File: src/rtl/mem_port_arbiter.sv
// Shares one memory port between instruction fetch (A, read-only) and data (B, read/write).
// Optional MEM_ARB_ROUND_ROBIN_EN swaps the B-priority starvation guard for round-robin tie-breaking.
//
// state   | meaning
// IDLE    | arbitrating between A and B
// SERVE_A | port A access in flight downstream
// SERVE_B | port B access in flight downstream
module mem_port_arbiter #(
    parameter int unsigned A_MAX_WAIT = 4,
    parameter int unsigned ADDR_W     = 16,
    parameter int unsigned DATA_W     = 16
) (
    input  logic              clk,
    input  logic              reset_n,
    input  logic              read_a,
    input  logic [ADDR_W-1:0] address_a,
    output logic              resp_a,
    output logic [DATA_W-1:0] rdata_a,
    input  logic              read_b,
    input  logic              write_b,
    input  logic [1:0]        wmask_b,
    input  logic [ADDR_W-1:0] address_b,
    input  logic [DATA_W-1:0] wdata_b,
    output logic              resp_b,
    output logic [DATA_W-1:0] rdata_b,
    output logic              mem_read,
    output logic              mem_write,
    output logic [1:0]        mem_wmask,
    output logic [ADDR_W-1:0] mem_address,
    output logic [DATA_W-1:0] mem_wdata,
    input  logic              mem_resp,
    input  logic [DATA_W-1:0] mem_rdata,
    output logic              busy
);

    typedef enum logic [1:0] {IDLE, SERVE_A, SERVE_B} state_t;

    state_t            state_q, state_d;
    logic              mem_read_q, mem_read_d;
    logic              mem_write_q, mem_write_d;
    logic [1:0]        mem_wmask_q, mem_wmask_d;
    logic [ADDR_W-1:0] mem_address_q, mem_address_d;
    logic [DATA_W-1:0] mem_wdata_q, mem_wdata_d;
    logic              req_a, req_b, grant_a, grant_b;
`ifdef MEM_ARB_ROUND_ROBIN_EN
    logic              last_grant_q, last_grant_d;   // 0 = A, 1 = B
`else
    logic [3:0]        wait_cnt_q, wait_cnt_d;
`endif

    always_comb begin
        state_d       = state_q;
        mem_read_d    = mem_read_q;
        mem_write_d   = mem_write_q;
        mem_wmask_d   = mem_wmask_q;
        mem_address_d = mem_address_q;
        mem_wdata_d   = mem_wdata_q;
        req_a         = read_a;
        req_b         = read_b | write_b;
        grant_a       = 1'b0;
        grant_b       = 1'b0;
`ifdef MEM_ARB_ROUND_ROBIN_EN
        last_grant_d  = last_grant_q;
`else
        wait_cnt_d    = wait_cnt_q;
`endif
        case (state_q)
            IDLE: begin
                if (req_a && req_b) begin
`ifdef MEM_ARB_ROUND_ROBIN_EN
                    grant_a = last_grant_q;
                    grant_b = ~last_grant_q;
`else
                    grant_a = (32'(wait_cnt_q) >= A_MAX_WAIT);
                    grant_b = ~grant_a;
`endif
                end else begin
                    grant_a = req_a;
                    grant_b = req_b;
                end
                if (grant_a) begin
                    state_d       = SERVE_A;
                    mem_read_d    = 1'b1;
                    mem_write_d   = 1'b0;
                    mem_wmask_d   = 2'b11;
                    mem_address_d = address_a;
                    mem_wdata_d   = '0;
                end else if (grant_b) begin
                    // read+write together resolves to a write
                    state_d       = SERVE_B;
                    mem_read_d    = ~write_b;
                    mem_write_d   = write_b;
                    mem_wmask_d   = wmask_b;
                    mem_address_d = address_b;
                    mem_wdata_d   = wdata_b;
                end
            end
            SERVE_A, SERVE_B: begin
                if (mem_resp) begin
                    state_d     = IDLE;
                    mem_read_d  = 1'b0;
                    mem_write_d = 1'b0;
                end
            end
            default: state_d = IDLE;
        endcase
`ifdef MEM_ARB_ROUND_ROBIN_EN
        if (grant_a) last_grant_d = 1'b0;
        if (grant_b) last_grant_d = 1'b1;
`else
        if (grant_a) begin
            wait_cnt_d = 4'd0;
        end else if (grant_b && req_a && wait_cnt_q != 4'hF) begin
            wait_cnt_d = wait_cnt_q + 4'd1;
        end
`endif
    end

    always_ff @(posedge clk) begin
        if (!reset_n) begin
            state_q       <= IDLE;
            mem_read_q    <= 1'b0;
            mem_write_q   <= 1'b0;
            mem_wmask_q   <= 2'b00;
            mem_address_q <= '0;
            mem_wdata_q   <= '0;
`ifdef MEM_ARB_ROUND_ROBIN_EN
            last_grant_q  <= 1'b0;
`else
            wait_cnt_q    <= 4'd0;
`endif
        end else begin
            state_q       <= state_d;
            mem_read_q    <= mem_read_d;
            mem_write_q   <= mem_write_d;
            mem_wmask_q   <= mem_wmask_d;
            mem_address_q <= mem_address_d;
            mem_wdata_q   <= mem_wdata_d;
`ifdef MEM_ARB_ROUND_ROBIN_EN
            last_grant_q  <= last_grant_d;
`else
            wait_cnt_q    <= wait_cnt_d;
`endif
        end
    end

    assign mem_read    = mem_read_q;
    assign mem_write   = mem_write_q;
    assign mem_wmask   = mem_wmask_q;
    assign mem_address = mem_address_q;
    assign mem_wdata   = mem_wdata_q;
    assign resp_a      = (state_q == SERVE_A) & mem_resp;
    assign resp_b      = (state_q == SERVE_B) & mem_resp;
    assign rdata_a     = mem_rdata;
    assign rdata_b     = mem_rdata;
    assign busy        = (state_q != IDLE);

endmodule

File: config.mk
export PLATFORM = asap7
export DESIGN_NAME = mem_port_arbiter
export DESIGN_NICKNAME = d
export VERILOG_FILES = /design/src/rtl/mem_port_arbiter.sv
export SDC_FILE = /design/constraint.sdc
export NUM_CORES = 1
export LEC_CHECK = 0
export ABC_AREA = 1
export BUFFER_PORTS_ARGS = -buffer_cell BUFx2_ASAP7_75t_R
export CORE_MARGIN = 2
export CORE_UTILIZATION = 52
export CORNER = BC
export CTS_BUF_LIST = BUFx2_ASAP7_75t_R BUFx4_ASAP7_75t_R BUFx8_ASAP7_75t_R
export DETAILED_ROUTE_END_ITERATION = 16
export PLACE_DENSITY = 0.95
export SYNTH_ARGS = -nofsm -noshare
export SYNTH_HDL_FRONTEND = slang
export SYNTH_SLANG_ARGS = --single-unit
File: constraint.sdc
# times in ps, capacitances in fF
create_clock -name clk -period 479 [get_ports clk]
set_clock_uncertainty 20 [all_clocks]
set_input_delay 23.95 -clock clk [delete_from_list [all_inputs] [get_ports clk]]
set_output_delay 23.95 -clock clk [all_outputs]
set_load 0.5 [all_outputs]
==> results of run 1 <==
==> worst max-delay path: stages, from the launching register on <==
cell and delay (ps):
DFFHQNx1 62, NAND2x2 16, AOI21x1 46, INVx2 66, AO21x1 35, AOI21x1 10
BUFx2 14
==> power by group <==
| group | switching (mW) | leakage, nW | internal (mW) |
|---|---|---|---|
| clock network | 0.0451 | 0.375 | 0.0194 |
| registers | 0.00698 | 6.77 | 0.148 |
| logic | 0.0643 | 19.9 | 0.0648 |
==> logic make-up after synthesis <==
| family | count (synthesis) |
|---|---|
| compound gates | 95 |
| xor+xnor | 3 |
| buf+inv | 108 |
| flops | 42 |
| simple gates | 42 |
==> metrics by stage <==
step	setup WS, ps	hold slack [ps]	instance area (µm²)
4_1_cts	199	-22.9	48.6
3_3_place_gp	165	17.2	40.2
5_1_grt	185	1.14	49.8
3_5_place_dp	213	18.4	40.4
2_1_floorplan	291	4.18	35.4
6_report	193	2.96	49.8
==> final timing paths <==
path | from | to | slack (ps) | cells after the start
setup / recovery | state_q[0] | mem_address[10] | 193 | 6
hold / removal | reset_n | wait_cnt_q[2] | 3 | 4
setup reg to reg | state_q[0] | mem_address[10] | 193 | 6
hold reg to reg | wait_cnt_q[3] | wait_cnt_q[3] | 22 | 1
==> sequential cells by signal (all words and copies together), names as in the netlist <==
name         cells
mem_address     16
mem_read         1
mem_wdata       16
mem_wmask        2
mem_write        1
state_q          2
wait_cnt_q       4
==> final cells by class <==
cell class	instances	share of cell area (%)
clock inverters	2	0.322
inverters	62	5.68
flip-flops and latches	42	24.6
multi-input cells	140	33.1
clock buffers	6	0.878
repair buffers	217	32.0
well taps	58	3.39
==> cells in the mapped netlist (all sizes together) <==
cell	count
OA21	1
DFFHQN	42
AND2	1
AO21	17
NAND2	14
XOR2	2
OA221	2
AOI22	16
AOI21	55
AND3	3
BUF	46
INV	62
OAI21	4
XNOR2	1
NOR2	22
NAND3	2
==> per-layer routing <==
metal / vias up / global-route usage [%] / share of wire (%)
M7: - / 0 / 0
M5: 9 / 3.52 / 7.2
M6: 0 / 0.124 / 0
M2: 1601 / 14.3 / 30
M4: 92 / 3.90 / 11
M1: 1237 / - / -
M3: 191 / 17.3 / 52
==> cells in the final DEF (no fill, tap or decap) <==
cell	instances
AND2x2	1
AND3x1	3
AO21x1	17
AOI21x1	55
AOI22x1	16
BUFx10	1
BUFx2	221
BUFx3	1
DFFHQNx1	42
INVx1	59
INVx2	2
INVx3	1
INVx5	1
INVx6	1
NAND2x1	9
NAND2x2	5
NAND3x1	2
NOR2x1	11
NOR2x2	11
OA21x2	1
OA221x2	2
OAI21x1	4
XNOR2x2	1
XOR2x2	2
==> results.toml, run 1 <==
[route]
m3WireLength_um = 520
dr.pass1.iters = 2
via_count = 3130
drt-initial-drc-count = 64
wl_m2_um = 302
wl_per_cell_um = 1.91
wirelength_mm = 1.01
drc = 0
m4WireLength_um = 113
ant_nets = 0
viasPerCell = 5.94

[run]
max_cap_violations = 0

[sta]
fin_tns_setup_ps = 0
finalSetupViolCount = 0
slew_headroom_pct = 60.6
period_share_pct = 59.8
final-hold-violation-count = 0
fmax_ghz = 3.49
period_needed_ps = 286
worst_slew_pin_slew_ps = 126
rsz0062_at_grt = "no"
timing.final.max_slew_violations = 0

[cts]
tritoncts = "done"
clk_latency_ps = 39
htreeDepth = 2
cts_hold_buf = 104
cts_resized = 0
cts_root_buffer = "BUFx2"
clk_path_buf_depth = 2
cts_buffers = 5
cts_setup_buffers = 0
clkTransAtPathRegs_ps = 27
clock-sinks = 42

[yosys]
synth_comb_area_leader = "compound AO/OA/AOI/OAI gates"
synth-compound-area-share_pct = 31.9
synth_top_cell_by_area = "DFFHQNx1"
ys_seq_elements = 42
synthCells = 290
yosysSeqAreaShare_pct = 34.6
ys_top_cells_by_area = "DFFHQNx1, AOI21x1, BUFx2"
synth_area_um2 = 35.4
synth-xor-area-share_pct = 1.36
yosysWarningCount = 1
synth_nets = 362
postSynthAreaPerCell_um2 = 0.122
synth_fa_ha_area_share_pct = 0
ys_types = 25
synthSimpleGateAreaFrac_pct = 13.4
netlist.area_leader.share_pct = 34.6

[power_and_ir_drop]
p_leak_nw = 27.0
p_per_area_mw_per_mm2 = 7000
p_total_uw = 349
ir_worst_vdd_v = 0.00216

[worst_setup_path]
worstPathMaxFanout = 33
arrival_ps = 299
start_kind = "register"
critical_path_class = "register to register"
worstPathRequired_ps = 492
end_kind = "register"

[status]
status = "complete, no violations"

[final_layout]
drive_above_1_share_pct = 53.5
fin_util_pct = 78.1
nNetsFinal = 540
multi_input_area_um2 = 16.5
area_delta_synth_final_pct = 40.8
stdcell_count = 527
seqCellArea_um2 = 12.2
num_antenna_cells = 0
n_fill_cell = 271

[floorplan]
start_util_pct = 55.4
core_um2 = 63.8
ios = 143
placementRows = 29
die_h_um = 12.2
fp.dieW_um = 12.2
die-area_um2 = 150

[global_route]
grt_max_degree = 34
grtUsageTotal_pct = 8.06
grt_pass1_wl_mm = 1.55
gr-total-overflow = 0
grt_pass1_vias = 3085

[placement]
placedCellCount = 398
place_congestion = 0.516
portBuffers = 94
dpl.hpwl_um = 659

[hold_path]
min_path_type = "input pin to register"
Note: power is estimated with default switching activity, not from simulation.
==> run 2, diff against run 1 <==
CORE_UTILIZATION = 44   (was 52)
PLACE_DENSITY = 0.86   (was 0.95)
clock period = 250 ps   (was 479 ps; I/O delays follow)
==> run 2 against run 1 <==
Clock-buffer cell count decreased by 1. Largest cell class is now non-clock buffers. Cell count rose by 9.5%. Maximum frequency grew 22%.
==> results.toml, run 2 (synthesized netlist as in run 1, its figures left out) <==
[cts]
cts_resized = 0
clk_path_buf_depth = 2
clock-sinks = 42
cts_setup_buffers = 0
cts_root_buffer = "BUFx2"
cts_hold_buf = 104
tritoncts = "done"
clkTransAtPathRegs_ps = 33
clk_latency_ps = 42
htreeDepth = 2
cts_buffers = 5

[global_route]
grt_pass1_wl_mm = 1.47
grtUsageTotal_pct = 6.78
grt_max_degree = 20
grt_pass1_vias = 2955
gr-total-overflow = 0

[floorplan]
core_um2 = 77.0
die-area_um2 = 168
ios = 143
die_h_um = 13.0
start_util_pct = 46.0
fp.dieW_um = 13.0
placementRows = 32

[final_layout]
num_antenna_cells = 0
final_cell_mix = "BUFx2, INVx1, AOI21x1"
drive_above_1_share_pct = 57.5
fin_area_um2 = 53.3
nNetsFinal = 584
area_delta_synth_final_pct = 50.6
layout_commonest_cell = "BUFx2"

[worst_setup_path]
worstPathRequired_ps = 271
slowest_delay_ps = 50
start_kind = "register"
arrival_ps = 256
end_kind = "register"
critical_path_class = "register to register"
worstPathMaxFanout = 17
cp_top_family = "simple AND/OR/NAND/NOR gates"
cp_cell_sequence = "NAND2x1, NAND2x2, NAND2x2, INVx6, AOI22x1, BUFx2, NOR2x1, BUFx2"
slowest_stage = "DFFHQNx1"
critical_path_buf_inv_count = 3

[placement]
portBuffers = 94
dpl.hpwl_um = 667
dpl_cell_area_um2 = 40.9
post-place-ws_ps = 42.9
place_congestion = 0.526

[power_and_ir_drop]
ir_worst_vdd_v = 0.00358
p_leak_nw = 29.3
p_per_area_mw_per_mm2 = 13000
p_total_uw = 691

[sta]
slew_headroom_pct = 67.5
period_share_pct = 93.8
final-hold-violation-count = 0
rsz0062_at_grt = "no"
period_needed_ps = 235
worst_slew_pin_slew_ps = 104
timing.final.max_slew_violations = 0
setup_slack_ps = 15.4
fmax_ghz = 4.26
finalSetupViolCount = 0
fin_tns_setup_ps = 0

[status]
status = "complete, no violations"

[route]
wl_per_cell_um = 1.80
wl_m2_um = 320
m3WireLength_um = 520
m4WireLength_um = 119
dr.pass1.iters = 2
viasPerCell = 5.72
drt-initial-drc-count = 19
wirelength_mm = 1.04
drc = 0
via_count = 3299
ant_nets = 0

[hold_path]
min_path_type = "input pin to register"

[run]
max_cap_violations = 0
run 2: cell types whose count changed in the layout (fill, tap and decap cells not counted):
cell,change
BUFx10,-1
BUFx2,+39
BUFx3,+3
BUFx6f,+2
INVx2,-1
INVx3,+1
INVx4,+2
INVx5,-1
run 2: worst paths after layout:
path	depth (start not counted)	endpoint	startpoint	slack (ps)
worst max register to register	8	mem_wdata[12]	wait_cnt_q[2]	15
worst max-delay path	8	mem_wdata[12]	wait_cnt_q[2]	15
worst min register to register	1	wait_cnt_q[3]	wait_cnt_q[3]	20
worst min-delay path	5	state_q[1]	reset_n	1
run 2: per-stage QoR:
| step | util, % | std cells | hold WS, ps |
|---|---|---|---|
| after global placement | 53.2 | 408 | 5.02 |
| final | 69.2 | 577 | 1.24 |
| after global routing | 69.2 | 577 | 0.885 |
| after CTS | 63.8 | 520 | -35.9 |
| after floorplan | - | 290 | -7.27 |
| after detailed placement | 53.2 | 408 | 5.02 |
run 2: tightest hold or removal path, delay by kind of cell:
family                 cells  cell delay (ps)
buffers and inverters      4               52
AOI/OAI and AO/OA          1               13
run 2: per-layer routing:
metal / GRT usage [%] / vias to the layer above / part of all wire, %
M1: - / 1325 / -
M2: 12.3 / 1672 / 31
M3: 14.3 / 187 / 50
M4: 3.90 / 109 / 11
M5: 2.51 / 6 / 7.3
M6: 0.0735 / 0 / 0
M7: 0 / - / 0
run 2: layout make-up:
type                       count  area (µm²)
multi-input combinational    140        16.5
timing repair buffer         261        19.2
fill                         384        23.7
sequential                    42        12.2
inverter                      62        2.83
clock buffer                   5       0.365
tap                           64        1.87
clock inverter                 3       0.248
run 2: power by group:
group / leakage, nW / switching, mW / internal, mW
clock network: 0.397 / 0.0922 / 0.0352
logic: 22.2 / 0.127 / 0.138
registers: 6.77 / 0.0129 / 0.285
